`src/rtl/decode_hazard_unit_pkg.sv`:
```
// rtl/decode_hazard_unit_pkg.sv - shared decode constants: widths, field positions, opcode classes, bubble encoding
package decode_hazard_unit_pkg;

    localparam int PC_WIDTH = 16;
    localparam int IR_WIDTH = 32;

    localparam logic [IR_WIDTH-1:0] NOP_IR_ENC = 32'hFF000000;

    localparam int OPCODE_HI = 31;
    localparam int OPCODE_LO = 24;
    localparam int DST_HI    = 23;
    localparam int DST_LO    = 20;
    localparam int SRC1_HI   = 19;
    localparam int SRC1_LO   = 16;
    localparam int SRC2_HI   = 15;
    localparam int SRC2_LO   = 12;

    localparam logic [7:0] OP_NOP    = 8'h00;
    localparam logic [7:0] OP_ADD    = 8'h01;
    localparam logic [7:0] OP_ADDI   = 8'h02;
    localparam logic [7:0] OP_MOVI   = 8'h03;
    localparam logic [7:0] OP_BR     = 8'h10;
    localparam logic [7:0] OP_JMP    = 8'h11;
    localparam logic [7:0] OP_ST     = 8'h20;
    localparam logic [7:0] OP_BUBBLE = 8'hFF;

    typedef enum logic {
        ST_IDLE,
        ST_BR_PEND
    } br_state_e;

    typedef struct packed {
        logic writes_dst;
        logic reads_src1;
        logic reads_src2;
        logic is_branch;
    } op_class_t;

    // Unlisted opcodes (including the bubble) neither read nor write registers.
    function automatic op_class_t op_class(input logic [7:0] op);
        op_class_t c;
        c = '0;
        case (op)
            OP_ADD:  c = '{writes_dst: 1'b1, reads_src1: 1'b1, reads_src2: 1'b1, is_branch: 1'b0};
            OP_ADDI: c = '{writes_dst: 1'b1, reads_src1: 1'b1, reads_src2: 1'b0, is_branch: 1'b0};
            OP_MOVI: c = '{writes_dst: 1'b1, reads_src1: 1'b0, reads_src2: 1'b0, is_branch: 1'b0};
            OP_ST:   c = '{writes_dst: 1'b0, reads_src1: 1'b1, reads_src2: 1'b1, is_branch: 1'b0};
            OP_BR:   c = '{writes_dst: 1'b0, reads_src1: 1'b1, reads_src2: 1'b0, is_branch: 1'b1};
            OP_JMP:  c = '{writes_dst: 1'b0, reads_src1: 1'b0, reads_src2: 1'b0, is_branch: 1'b1};
            OP_NOP:  c = '0;
            default: c = '0;
        endcase
        return c;
    endfunction

endpackage

```
`src/rtl/decode_hazard_unit_scoreboard.sv`:
```
// rtl/decode_hazard_unit_scoreboard.sv - in-flight register writer busy bits; DE_WB_BYPASS_EN forwards same-cycle writeback
module decode_scoreboard #(
    parameter int NUM_REGS  = 16,
    parameter int REG_IDX_W = 4
) (
    input  logic                 clk,
    input  logic                 rst,
    input  logic                 set_en,
    input  logic [REG_IDX_W-1:0] set_idx,
    input  logic                 clr_en,
    input  logic [REG_IDX_W-1:0] clr_idx,
    output logic [NUM_REGS-1:0]  busy_eff
);

    logic [NUM_REGS-1:0] busy;
    logic [NUM_REGS-1:0] set_mask;
    logic [NUM_REGS-1:0] clr_mask;

    always_comb begin
        set_mask = '0;
        clr_mask = '0;
        if (set_en) set_mask[set_idx] = 1'b1;
        if (clr_en) clr_mask[clr_idx] = 1'b1;
    end

    // Set is OR-ed after the clear so a new writer on a retiring register keeps it busy.
    always_ff @(negedge clk or posedge rst) begin
        if (rst) busy <= '0;
        else     busy <= (busy & ~clr_mask) | set_mask;
    end

`ifdef DE_WB_BYPASS_EN
    assign busy_eff = busy & ~clr_mask;
`else
    assign busy_eff = busy;
`endif

endmodule

```
`src/rtl/decode_hazard_unit.sv`:
```
// rtl/decode_hazard_unit.sv - decode stage: hazard/branch stall generation and issue; optional DE_WB_BYPASS_EN
module decode_hazard_unit
    import decode_hazard_unit_pkg::*;
#(
    parameter int                  NUM_REGS  = 16,
    parameter int                  REG_IDX_W = 4,
    parameter logic [IR_WIDTH-1:0] NOP_IR    = NOP_IR_ENC
) (
    input  logic                 I_CLOCK,
    input  logic                 I_RESET,
    input  logic                 I_LOCK,
    input  logic [PC_WIDTH-1:0]  I_PC,
    input  logic [IR_WIDTH-1:0]  I_IR,
    input  logic                 I_FE_Valid,
    input  logic                 I_BranchAddrSelect,
    input  logic                 I_GPUStallSignal,
    input  logic                 I_WB_Valid,
    input  logic [REG_IDX_W-1:0] I_WB_DestReg,
    output logic                 O_LOCK,
    output logic                 O_BranchStallSignal,
    output logic                 O_DepStallSignal,
    output logic                 O_DE_Valid,
    output logic [PC_WIDTH-1:0]  O_PC,
    output logic [IR_WIDTH-1:0]  O_IR,
    output logic [REG_IDX_W-1:0] O_DestReg,
    output logic                 O_DestValid
);

    logic [7:0]           opcode;
    logic [REG_IDX_W-1:0] dst;
    logic [REG_IDX_W-1:0] src1;
    logic [REG_IDX_W-1:0] src2;
    op_class_t            cls;
    logic                 bubble;
    logic [NUM_REGS-1:0]  busy_eff;
    logic                 hazard;
    logic                 issue;
    br_state_e            state;
    br_state_e            state_n;

    assign opcode = I_IR[OPCODE_HI:OPCODE_LO];
    assign dst    = I_IR[DST_HI:DST_LO];
    assign src1   = I_IR[SRC1_HI:SRC1_LO];
    assign src2   = I_IR[SRC2_HI:SRC2_LO];
    assign cls    = op_class(opcode);
    assign bubble = (opcode == OP_BUBBLE);

    assign hazard = I_FE_Valid & ~bubble &
                    ((cls.reads_src1 & busy_eff[src1]) |
                     (cls.reads_src2 & busy_eff[src2]) |
                     (cls.writes_dst & busy_eff[dst]));

    assign O_BranchStallSignal = (state == ST_BR_PEND);
    assign O_DepStallSignal    = I_GPUStallSignal | (I_LOCK & hazard & ~O_BranchStallSignal);

    assign issue = I_LOCK & I_FE_Valid & ~hazard & ~O_BranchStallSignal &
                   ~I_GPUStallSignal & ~bubble;

    // While idle the scoreboard is frozen entirely, writeback included.
    decode_scoreboard #(
        .NUM_REGS  (NUM_REGS),
        .REG_IDX_W (REG_IDX_W)
    ) u_sb (
        .clk      (I_CLOCK),
        .rst      (I_RESET),
        .set_en   (issue & cls.writes_dst),
        .set_idx  (dst),
        .clr_en   (I_LOCK & I_WB_Valid),
        .clr_idx  (I_WB_DestReg),
        .busy_eff (busy_eff)
    );

    always_ff @(negedge I_CLOCK or posedge I_RESET) begin
        if (I_RESET) state <= ST_IDLE;
        else         state <= state_n;
    end

    // A newly issued branch outranks the resolve of the previous one.
    always_comb begin
        state_n = state;
        if (!I_LOCK)
            state_n = ST_IDLE;
        else if (issue && cls.is_branch)
            state_n = ST_BR_PEND;
        else if (state == ST_BR_PEND && I_BranchAddrSelect)
            state_n = ST_IDLE;
    end

    always_ff @(negedge I_CLOCK or posedge I_RESET) begin
        if (I_RESET) begin
            O_LOCK      <= 1'b0;
            O_DE_Valid  <= 1'b0;
            O_PC        <= '0;
            O_IR        <= NOP_IR;
            O_DestReg   <= '0;
            O_DestValid <= 1'b0;
        end else begin
            O_LOCK <= I_LOCK;
            if (!I_LOCK) begin
                O_DE_Valid  <= 1'b0;
                O_IR        <= NOP_IR;
                O_DestValid <= 1'b0;
            end else if (I_GPUStallSignal) begin
                O_DE_Valid  <= O_DE_Valid;
            end else if (issue) begin
                O_DE_Valid  <= 1'b1;
                O_PC        <= I_PC;
                O_IR        <= I_IR;
                O_DestReg   <= dst;
                O_DestValid <= cls.writes_dst;
            end else begin
                O_DE_Valid  <= 1'b0;
                O_IR        <= NOP_IR;
                O_DestValid <= 1'b0;
            end
        end
    end

endmodule

```
`config.mk`:
```
export PLATFORM = ihp-sg13g2
export DESIGN_NAME = decode_hazard_unit
export DESIGN_NICKNAME = d
export VERILOG_FILES = /design/src/rtl/decode_hazard_unit_pkg.sv /design/src/rtl/decode_hazard_unit_scoreboard.sv /design/src/rtl/decode_hazard_unit.sv
export SDC_FILE = /design/constraint.sdc
export NUM_CORES = 1
export LEC_CHECK = 0
export ABC_AREA = 0
export BUFFER_PORTS_ARGS = -buffer_cell sg13g2_buf_2
export CAP_MARGIN = 20
export CELL_PAD_IN_SITES_DETAIL_PLACEMENT = 1
export CELL_PAD_IN_SITES_GLOBAL_PLACEMENT = 2
export CORE_MARGIN = 18
export CORE_UTILIZATION = 34
export DETAILED_ROUTE_END_ITERATION = 12
export PLACE_DENSITY_LB_ADDON = 0.12
export SLEW_MARGIN = 20
export SYNTH_ARGS = -nofsm -noshare
export SYNTH_HDL_FRONTEND = slang
export SYNTH_HIERARCHICAL = 1
export SYNTH_SLANG_ARGS = --single-unit
```
`constraint.sdc`:
```
create_clock -name I_CLOCK -period 2.75 [get_ports I_CLOCK]
set_input_delay 0.55 -clock I_CLOCK [delete_from_list [all_inputs] [get_ports I_CLOCK]]
set_output_delay 0.55 -clock I_CLOCK [all_outputs]
set_load 0.03 [all_outputs]
```
-- Yosys cells after proc, flatten, opt, wreduce, memory -nomap -nowiden
Index checks and enable logic that the tools add are counted.
- $lt $le $gt $ge: 6
- equality and inequality tests: 9
- mux-type cells: 25
- bitwise gates (word level): 24
- reduce and logical (&&, ||, !) cells: 5
- operator list (operator ; number):
    $mux 32 ; 3
    $mux 16 ; 2
    $pmux 4 s6 ; 1
    $lt 4x5->1 const B ; 4
    $and 16x16->16 ; 1
    $eq 8x2->1 const B ; 2
    $eq 8x5->1 const B ; 2
    $not 16->16 ; 1
    $or 16x16->16 ; 1
    $and 1x1->1 ; 14
    $mux 1 ; 14
    $bmux 1 s4 ; 3
    $demux 1 s4 ; 2
    $eq 8x1->1 const B ; 1
    $eq 8x6->1 const B ; 1
    $eq 8x8->1 const B ; 1
    $ge 4x1->1 const B ; 2
    $logic_and 1x1->1 ; 4
    $not 1->1 ; 4
    $ne 3x1->1 const B ; 1
    $or 1x1->1 ; 3
    $reduce_and 3->1 ; 1
    $ne 2x2->1 const B ; 1
- flip-flop bits (word level): 72
- logic and storage cells: 77

-- Depth between registers and ports, before layout
Gate-level depths: netlist (run 1).
- word-level depth: 14
- gate-level depth with buffers: 14

-- Modules after synthesis
Netlist (run 1), hierarchy kept.
- by module, submodules not included (module ; instances ; cells each ; area an instance (um^2) ; sequential area each (um^2)):
    decode_hazard_unit ; 1 ; 293 ; 5065.7 ; 2743.4
    decode_scoreboard ; 1 ; 75 ; 1342.7 ; 783.8

==> run_results.csv, run 1 <==
group,metric,value,unit
layout,finish.instance_area,0.009858,mm²
routing,via_count,3559,
die,floorplan.rows,36,
die,floorplan.initialDensity,0.3442,
place,dp_worst_setup_slack,-733.1,ps
synth,synth.ff_latch_count,72,
layout,mostFrequentLayoutCells,"inv_1, buf_2, buf_1",
worst_setup_path,critical_path_buf_inv_count,2,
layout,utilization,0.5295,
status,status,"complete, but fails checks",
worst_setup_path,cp_data_required_time,2200,ps
worst_setup_path,crit_family,"simple AND/OR/NAND/NOR gates",
worst_setup_path,crit_path_class,"flip-flop to output port",
die,dieHeight,173.3,µm
routing,firstDrtPassIters,4,
clock_tree,ctsHtreeMaxLevel,4,
synth,synthDominantCellAreaShare,0.5504,
worst_setup_path,critical-path-max-stage-delay,200,ps
die,number_of_well_taps,0,
sta,timing.final.max_slew_violations,0,
synth,synthesis.area_per_instance,17.41,µm²
sta,finalHoldViolations,0,
clock_tree,clk-insertion-delay-late,340,ps
routing,postRouteAntennaNets,0,
pwr,total_leakage_power,550.7,nW
global_route,grt.total_usage,0.08059,
layout,stdcell_count,685,
place,post_dp_cell_area,0.008401,mm²
run,maxCapViolCount,0,
synth,syn_inst,368,
global_route,grt-ovfl-total,0,
layout,syn2layout_area_growth,53.82,%
sta,setup_repair_after_global_routing_missed_its_margin,"yes",
synth,yosysTopAreaCell,"dfrbpq_1",
synth,yosys-top-cells-area,"dfrbpq_1, o21ai_1, mux2_1",
layout,antenna_cells,0,
clock_tree,clockRootBuffer,"buf_4",
die,die_width,173.3,µm
clock_tree,cts-buffers-inserted,17,
worst_setup_path,crit_chain,"mux2_1 -> nor3_2 -> nor3_1 -> nand4_1 -> and4_1 -> buf_1 -> nand3_1 -> a21o_2 -> buf_4",
clock_tree,hold_bufs_at_cts,0,
sta,final_setup_margin,-581.4,ps
synth,net_count_after_synthesis,427,
synth,synth_area,0.006408,mm²
place,routabilityCongestion,0.4903,
die,floorplan.die_area,0.03003,mm²
place,numPortBuffers,115,
routing,post_drt_via_cell_ratio,5.196,
worst_setup_path,slowest_stage,"dfrbpq_2",
global_route,first_global_vias,3939,
sta,worst_pin_slew,233.1,ps
worst_setup_path,crit_fanout,4,
synth,yosys_warnings,4,
routing,drc,0,
clock_tree,tritoncts_clock_tree,"built",
sta,drv_fanout,1,
pwr,worst_ir_drop_vdd,0.002285,V
status,violations,"fanout limit, setup timing",
worst_setup_path,start_kind,"flip-flop",
routing,initialDrtViolationCount,153,
place,number_of_placed_instances_with_taps_included,576,
synth,count_of_cell_types_in_the_netlist,28,
routing,detail_route.wirelength,17.78,mm
layout,design.final.nets,738,
sta,clock_skew,26.42,ps
layout,layout.cells.most_common,"inv_1",
sta,finalSetupTns,-24060,ps
clock_tree,clk_pin_slew_worst_paths,30,ps
global_route,grt_start_max_net_pins,17,
worst_setup_path,type_of_element_capturing_the_critical_path,"output port",
global_route,grt_pass1_wl,27.60,mm
global_route,initial_antenna_violation_count,0,
clock_tree,tritoncts_num_sinks,72,
die,core_region_area,0.01862,mm²
worst_setup_path,timing.critical_path.arrival,2780,ps
clock_tree,cts.path.max_buffers,2,
die,top_level_ports,116,
sta,timing.slew.headroom,0.9070,
pwr,power-per-cell-area,297.2,mW/mm²
sta,report.final.setup_viol,72,
min_path,holdCritPathClass,"flip-flop to flip-flop",
routing,wire_per_inst,25.96,µm
synth,synth-seq-area-share,0.5504,
place,detailed_placer_s_ending_hpwl,13.78,mm
layout,share_of_cells_above_drive_strength_1,0.2905,
pwr,finalPower,2.930,mW
sta,fin_worst_hold_slack,280.0,ps
-- final timing paths --
path | from | to | slack [ps] | cells after the start
min in group asynchronous | I_RESET | O_PC[4]$_DFFE_NP0P_ | 1890 | 2
min | O_IR[0]$_DFFE_NP0P_ | O_IR[0]$_DFFE_NP0P_ | 280 | 2
min reg2reg | O_IR[0]$_DFFE_NP0P_ | O_IR[0]$_DFFE_NP0P_ | 280 | 2
max reg2reg | u_sb/busy_eff[9]$_DFF_NP0_ | u_sb/busy_eff[13]$_DFF_NP0_ | 1160 | 11
max | u_sb/busy_eff[9]$_DFF_NP0_ | O_DepStallSignal | -580 | 9
max in group asynchronous | I_RESET | O_PC[9]$_DFFE_NP0P_ | 550 | 3
-- tightest hold or removal path: stages, from the launching register on --
cell	delay, ps
dfrbpq_1	170
nand2_1	30
o21ai_1	40
-- layout make-up --
class,instances,area [µm²]
clock buffer,17,391.9
fill,1304,8758
inverter,38,210.5
timing repair buffer,237,2676
clock inverter,80,435.5
multi-input combinational,241,2600
sequential,72,3544
-- synthesized netlist by cell type (all sizes together) --
library cell	count
dfrbpq	72
o21ai	70
nand2	46
inv	40
mux2	30
nand2b	16
buf	15
nor3	15
nand4	11
nor2	10
nand3	8
nor2b	7
nand3b	5
a21o	4
nor4	3
or3	3
or4	3
a22oi	2
and2	2
or2	2
a21oi	1
and4	1
mux4	1
xnor2	1
-- registers in the layout (all words and copies together) (netlist names) --
register / flops
u_sb/busy_eff: 16
O_DE_Valid: 1
O_PC: 16
O_IR: 32
O_DestValid: 1
O_LOCK: 1
O_DestReg: 4
O_BranchStallSignal: 1
-- logic make-up (layout without fill, tap and decap cells) --
kind of cell,after synthesis,after routing,synth area share
and+or+nand+nor,132,132,0.1838
DFF,72,72,0.5504
xor gates and xnor gates,1,1,0.002265
buffers and inverters,55,372,0.06087
AOI/OAI and AO/OA,77,77,0.1118
muxes,31,31,0.09088
-- power breakdown --
group / switching (mW) / total, mW / internal, mW
Clock: 0.472 / 1.00 / 0.530
Combinational: 0.198 / 0.380 / 0.182
Sequential: 0.0282 / 1.55 / 1.52
-- routing by layer --
layer | part of all wire | vias to the layer above | routed length (µm) | global-route usage
Metal1 | - | 1949 | - | -
Metal2 | 0.58 | 1585 | 10370 | 0.2135
Metal3 | 0.41 | 25 | 7289 | 0.1202
Metal4 | 0.0070 | 0 | 124 | 0
Metal5 | 0 | - | 0 | 0
-- timing repair --
action                                  4_1_cts  5_1_grt
endpoints found under the setup margin       72       72
pin swaps                                    12        7
setup buffers                                 9        8
endpoints found under the hold margin         0        0
gates resized for setup                      39       15
No activity file was read; power rests on OpenSTA's default activity.
==> run 2, diff against run 1 <==
--- a/config.mk
+++ b/config.mk
@@ -10,6 +10,7 @@
 export CAP_MARGIN = 20
 export CELL_PAD_IN_SITES_DETAIL_PLACEMENT = 1
 export CELL_PAD_IN_SITES_GLOBAL_PLACEMENT = 2
+export CORE_ASPECT_RATIO = 0.75
 export CORE_MARGIN = 18
 export CORE_UTILIZATION = 34
 export DETAILED_ROUTE_END_ITERATION = 12
==> run 2 against run 1 <==
  * The flow still finishes with violations (fanout limit, setup timing)
  * Clock-buffer cell count did not move
  * Flip-flop and latch count unchanged
  * Final area increased by 5.2%
  * Clock power up 50%
  * Non-clock buffer count down 3
  * Via count up 1.9%
  * Highest routed layer unchanged
  * Total power is 18% higher
  * Combinational power is 3% higher
  * Final cell count fell by 0.44%
==> run_results.csv, run 2 (synthesis results as in run 1) <==
group,metric,value,unit
die,top_level_ports,116,
die,floorplan.rows,31,
routing,wire_per_inst,27.56,µm
pwr,total_leakage_power,529.3,nW
routing,detail_route.wirelength,18.80,mm
place,routabilityCongestion,0.5093,
global_route,grt.total_usage,0.08508,
die,number_of_well_taps,0,
sta,final_setup_margin,-607.0,ps
worst_setup_path,crit_chain,"nand2b_1 -> o21ai_1 -> nand3_1 -> nand4_1 -> and4_1 -> buf_1 -> nand3_1 -> a21o_2 -> buf_8",
worst_setup_path,timing.critical_path.arrival,2810,ps
routing,initialDrtViolationCount,141,
min_path,holdCritPathClass,"flip-flop to flip-flop",
clock_tree,clockRootBuffer,"buf_8",
sta,timing.slew.headroom,0.8961,
routing,via_count,3628,
clock_tree,ctsHtreeMaxLevel,4,
worst_setup_path,critPathMostFrequentCell,"nand3_1",
routing,drc,0,
clock_tree,clk_pin_slew_worst_paths,30,ps
routing,firstDrtPassIters,4,
worst_setup_path,timing.reg2reg.worst_path_depth,11,
die,die_width,194.5,µm
layout,finish.instance_area,0.01037,mm²
layout,design.final.nets,735,
global_route,use_metal3,0.1417,
sta,report.final.setup_viol,72,
routing,postRouteAntennaNets,0,
min_path,whs_path_depth,2,
global_route,initial_antenna_violation_count,0,
worst_setup_path,start_kind,"flip-flop",
worst_setup_path,slowest_stage,"dfrbpq_2",
worst_setup_path,crit_path_class,"flip-flop to output port",
place,numPortBuffers,115,
layout,mostFrequentLayoutCells,"inv_1, buf_2, buf_1",
status,status,"complete, but fails checks",
place,post_dp_cell_area,0.008470,mm²
global_route,grt_start_max_net_pins,17,
die,floorplan.die_area,0.03013,mm²
sta,finalHoldViolations,0,
sta,clock_skew,24.40,ps
run,maxCapViolCount,0,
pwr,power-per-cell-area,332.1,mW/mm²
routing,post_drt_via_cell_ratio,5.320,
sta,finalSetupTns,-26740,ps
sta,timing.final.max_slew_violations,0,
clock_tree,hold_bufs_at_cts,0,
sta,worst_pin_slew,260.6,ps
layout,regMostFlops,"O_IR",
clock_tree,cts.path.max_buffers,2,
die,core_region_area,0.01851,mm²
layout,syn2layout_area_growth,61.89,%
clock_tree,tritoncts_clock_tree,"built",
die,dieHeight,154.9,µm
clock_tree,clk-insertion-delay-late,330,ps
global_route,first_global_vias,4079,
global_route,grt_busiest_layer,"Metal2",
layout,antenna_cells,0,
global_route,grt_pass1_wl,28.76,mm
global_route,grt-ovfl-total,0,
pwr,worst_ir_drop_vdd,0.006109,V
global_route,grt.metal4_usage,0,
status,violations,"fanout limit, setup timing",
clock_tree,cts-buffers-inserted,17,
layout,fillerInstances,1239,
place,detailed_placer_s_ending_hpwl,14.02,mm
worst_setup_path,cp_data_required_time,2200,ps
layout,largest_reg_flops,32,
worst_setup_path,crit_fanout,4,
worst_setup_path,critical-path-max-stage-delay,220,ps
worst_setup_path,type_of_element_capturing_the_critical_path,"output port",
clock_tree,tritoncts_num_sinks,72,
layout,share_of_cells_above_drive_strength_1,0.2991,
sta,setup_repair_after_global_routing_missed_its_margin,"yes",
die,floorplan.initialDensity,0.3463,
sta,drv_fanout,1,
global_route,grt.metal2_usage,0.2067,
## run 2: layout make-up
| cell class | instances | area [µm²] | share of cell area |
|---|---|---|---|
| flip-flops and latches | 72 | 3547 | 0.3419 |
| repair buffers | 234 | 2832 | 0.2730 |
| multi-input cells | 241 | 2596 | 0.2503 |
| clock buffers | 17 | 749.3 | 0.07223 |
| clock inverters | 80 | 435.5 | 0.04197 |
| inverters | 38 | 214.1 | 0.02064 |
## run 2: repair_timing
action	CTS	global route
gates cloned	0	0
setup endpoints to repair	72	72
pin swaps	17	9
resized for setup	50	11
setup buffers	12	1
## run 2: per-layer routing
metal | wire, µm | vias up | share of wire
Metal1 | - | 1942 | -
Metal2 | 10090 | 1643 | 0.54
Metal3 | 8449 | 43 | 0.45
Metal4 | 260 | 0 | 0.014
Metal5 | 0 | - | 0
## run 2: path summary, 6_finish.rpt
| check | start | to | slack [ps] |
|---|---|---|---|
| worst max-delay path | u_sb/busy_eff[15]$_DFF_NP0_ | O_DepStallSignal | -610 |
| worst min-delay path | O_DestValid$_DFFE_NP0P_ | O_DestValid$_DFFE_NP0P_ | 280 |
| worst max register to register | u_sb/busy_eff[15]$_DFF_NP0_ | u_sb/busy_eff[9]$_DFF_NP0_ | 1140 |
| worst min register to register | O_DestValid$_DFFE_NP0P_ | O_DestValid$_DFFE_NP0P_ | 280 |
| max in group asynchronous | I_RESET | O_IR[5]$_DFFE_NP0P_ | 550 |
| min in group asynchronous | I_RESET | O_IR[16]$_DFFE_NP0P_ | 1930 |
## run 2: through the flow
stage               total power, mW    util  worst slack, ps  hold slack, ps  instances
floorplan                     1.856       -           -566.8           262.1        368
global placement              2.024  0.4577           -699.1           271.4        574
detailed placement            2.030  0.4577           -722.2           276.8        574
CTS                           3.449  0.5547           -602.5           282.5        681
global route                  3.605  0.5606           -694.1           297.6        682
finish                        3.445  0.5606           -607.0           280.3        682
## run 2: power breakdown
| part | total (mW) | internal (mW) | switching [mW] |
|---|---|---|---|
| registers | 1.55 | 1.52 | 0.0305 |
| logic | 0.393 | 0.193 | 0.200 |
| clock network | 1.50 | 0.962 | 0.539 |
## run 2: critical path, delay by kind of cell (launching register included)
kind,cells,cell delay (ps)
AOI/OAI and AO/OA,2,200
DFF,1,220
and+or+nand+nor,5,520
buffers and inverters,2,180
==> run 3, diff against run 2 <==
--- a/config.mk
+++ b/config.mk
@@ -8,11 +8,9 @@
 export ABC_AREA = 0
 export BUFFER_PORTS_ARGS = -buffer_cell sg13g2_buf_2
 export CAP_MARGIN = 20
-export CELL_PAD_IN_SITES_DETAIL_PLACEMENT = 1
-export CELL_PAD_IN_SITES_GLOBAL_PLACEMENT = 2
 export CORE_ASPECT_RATIO = 0.75
 export CORE_MARGIN = 18
-export CORE_UTILIZATION = 34
+export CORE_UTILIZATION = 52
 export DETAILED_ROUTE_END_ITERATION = 12
 export PLACE_DENSITY_LB_ADDON = 0.12
 export SLEW_MARGIN = 20
==> run 3 against run 2 <==
  * The run still ends with fanout limit, setup timing unresolved
  * Via count increased by 13%
  * Flip-flop and latch count unchanged
  * Final cell count up 1.2%
  * Die area is 28% lower
  * Utilization up 28 points
  * Setup slack worse by 140 ps
  * Non-clock buffer count rose by 8
  * Final area down 2.3%
  * Combinational power rose by 4%
  * Clock power down 33%
  * Sequential power barely moved
  * Critical path depth did not move
  * Highest routed layer is now Metal5
==> run_results.csv, run 3 (synthesis results as in run 1) <==
group,metric,value,unit
die,floorplan.initialDensity,0.5311,
clock_tree,clk_pin_slew_worst_paths,30,ps
clock_tree,tritoncts_num_sinks,72,
clock_tree,hold_bufs_at_cts,0,
global_route,grt_start_max_net_pins,17,
die,floorplan.rows,25,
sta,worst_pin_slew,234.7,ps
global_route,initial_antenna_violation_count,0,
sta,clock_skew,20.02,ps
clock_tree,cts.path.max_buffers,2,
routing,firstDrtPassIters,7,
worst_setup_path,crit_fanout,4,
worst_setup_path,type_of_element_capturing_the_critical_path,"output port",
layout,layout.cells.most_common,"buf_2",
clock_tree,tritoncts_clock_tree,"built",
sta,final_setup_margin,-743.3,ps
worst_setup_path,critPathMostFrequentCell,"nor3_2",
sta,finalHoldViolations,0,
layout,largest_reg_flops,32,
layout,utilization,0.8397,
routing,postRouteAntennaNets,0,
sta,drv_fanout,1,
clock_tree,cts-buffers-inserted,17,
routing,detail_route.wirelength,19.61,mm
die,dieHeight,132.1,µm
die,floorplan.die_area,0.02170,mm²
worst_setup_path,timing.rr.end,"u_sb/busy_eff[8]$_DFF_NP0_",
layout,sequential_cell_area,0.003542,mm²
worst_setup_path,worst-path-stages,9,
layout,multiInputGateArea,0.002629,mm²
worst_setup_path,start_kind,"flip-flop",
pwr,power-per-cell-area,293.3,mW/mm²
layout,syn2layout_area_growth,58.10,%
sta,finalSetupTns,-31250,ps
worst_setup_path,slowest_stage,"dfrbpq_2",
place,numPortBuffers,115,
layout,regMostFlops,"O_IR",
place,routabilityCongestion,0.5413,
clock_tree,clk-insertion-delay-late,340,ps
die,die_width,164.2,µm
status,status,"complete, but fails checks",
routing,post_drt_via_cell_ratio,5.961,
worst_setup_path,crit_path_start,"u_sb/busy_eff[9]$_DFF_NP0_",
layout,antenna_cells,0,
worst_setup_path,critical_path_buf_inv_count,2,
clock_tree,clockRootBuffer,"buf_4",
worst_setup_path,timing.reg2reg.worst_path_depth,13,
worst_setup_path,crit_reg_reg_startpoint,"u_sb/busy_eff[9]$_DFF_NP0_",
worst_setup_path,timing.critical_path.arrival,2940,ps
sta,timing.final.max_slew_violations,0,
worst_setup_path,crit_path_class,"flip-flop to output port",
global_route,first_global_vias,3978,
layout,share_of_cells_above_drive_strength_1,0.3029,
routing,initialDrtViolationCount,420,
worst_setup_path,critical-path-max-stage-delay,210,ps
worst_setup_path,crit_family,"simple AND/OR/NAND/NOR gates",
sta,timing.slew.headroom,0.9064,
routing,drc,0,
layout,design.final.nets,743,
pwr,worst_ir_drop_vdd,0.004335,V
pwr,total_leakage_power,225.0,nW
sta,fin_worst_hold_slack,281.3,ps
sta,setup_repair_after_global_routing_missed_its_margin,"yes",
die,core_region_area,0.01207,mm²
routing,wire_per_inst,28.43,µm
die,top_level_ports,116,
die,number_of_well_taps,0,
sta,report.final.setup_viol,72,
clock_tree,ctsHtreeMaxLevel,4,
worst_setup_path,cp_data_required_time,2200,ps
worst_setup_path,worstSetupEndpoint,"O_DepStallSignal",
worst_setup_path,crit_chain,"mux2_1 -> nor3_2 -> nor3_2 -> nand4_1 -> and4_1 -> buf_1 -> nand3_1 -> a21o_2 -> buf_8",
global_route,grt.total_usage,0.1146,
worst_setup_path,r2r_slack,1020,ps
layout,fillerInstances,401,
run,maxCapViolCount,0,
layout,mostFrequentLayoutCells,"buf_2, inv_1, buf_1",
place,detailed_placer_s_ending_hpwl,12.51,mm
routing,via_count,4113,
min_path,holdCritPathClass,"flip-flop to flip-flop",
status,violations,"fanout limit, setup timing",
global_route,grt-ovfl-total,0,
global_route,grt_pass1_wl,27.63,mm
==> run 3: cell count changes in the layout (fill, tap and decap cells not counted), moves of 3 or more <==
cell      delta
buf_16      -15
buf_8       +15
buf_1        +8
nor2_1       -4
nor2_2       +4
dfrbpq_1     +3
dfrbpq_2     -3
==> run 3: power breakdown <==
part | internal (mW) | switching, mW
Combinational | 0.197 | 0.212
Clock | 0.530 | 0.482
Sequential | 1.52 | 0.0323
Total | 2.25 | 0.726
==> run 3: layout make-up <==
class | instances | area share
multi-input cells | 241 | 0.2595
clock inverters | 80 | 0.04298
inverters | 38 | 0.02095
flip-flops and latches | 72 | 0.3496
repair buffers | 242 | 0.2883
clock buffers | 17 | 0.03868
==> run 3: worst min path at each step <==
stage / from / end / slack (ps) / cells after the start
after floorplan: O_IR[30]$_DFFE_NP1P_ / O_IR[30]$_DFFE_NP1P_ / 260 / 2
after global placement: O_IR[6]$_DFFE_NP0P_ / O_IR[6]$_DFFE_NP0P_ / 270 / 2
after detailed placement: O_IR[26]$_DFFE_NP1P_ / O_IR[26]$_DFFE_NP1P_ / 280 / 2
after CTS: O_IR[26]$_DFFE_NP1P_ / O_IR[26]$_DFFE_NP1P_ / 280 / 2
after global routing: O_IR[28]$_DFFE_NP1P_ / O_IR[28]$_DFFE_NP1P_ / 300 / 2
final: O_IR[26]$_DFFE_NP1P_ / O_IR[26]$_DFFE_NP1P_ / 280 / 2
==> run 3: routing by layer <==
layer	track usage	wire, µm
Metal3	0.1821	8137
Metal4	0.005452	1465
Metal2	0.2816	9875
Metal5	0	137
==> run 3: worst reg2reg max path: stages (launching register included) <==
cell and delay, ps:
dfrbpq_2 210, mux2_1 150, nor3_2 110, nor3_2 70, nand4_1 60, and4_1 180
buf_1 80, nand4_1 90, buf_4 120, nor2_2 110, inv_2 80, buf_8 90
nor4_2 160, a21o_1 110
==> run 3: stage by stage <==
step	cell area (µm²)	instances	total power [mW]	setup slack [ps]
floorplan	6579	368	1.856	-566.8
finish	10130	690	2.972	-743.3
detailed placement	8388	574	2.020	-688.5
CTS	9703	683	2.910	-622.1
global placement	8388	574	2.013	-673.4
global route	10130	690	3.099	-863.6
==> run 3: timing repair <==
item | 4_1_cts | 5_1_grt
gates resized for setup | 37 | 38
pin swaps | 14 | 21
endpoints found under the setup margin | 72 | 72
setup buffers | 17 | 11
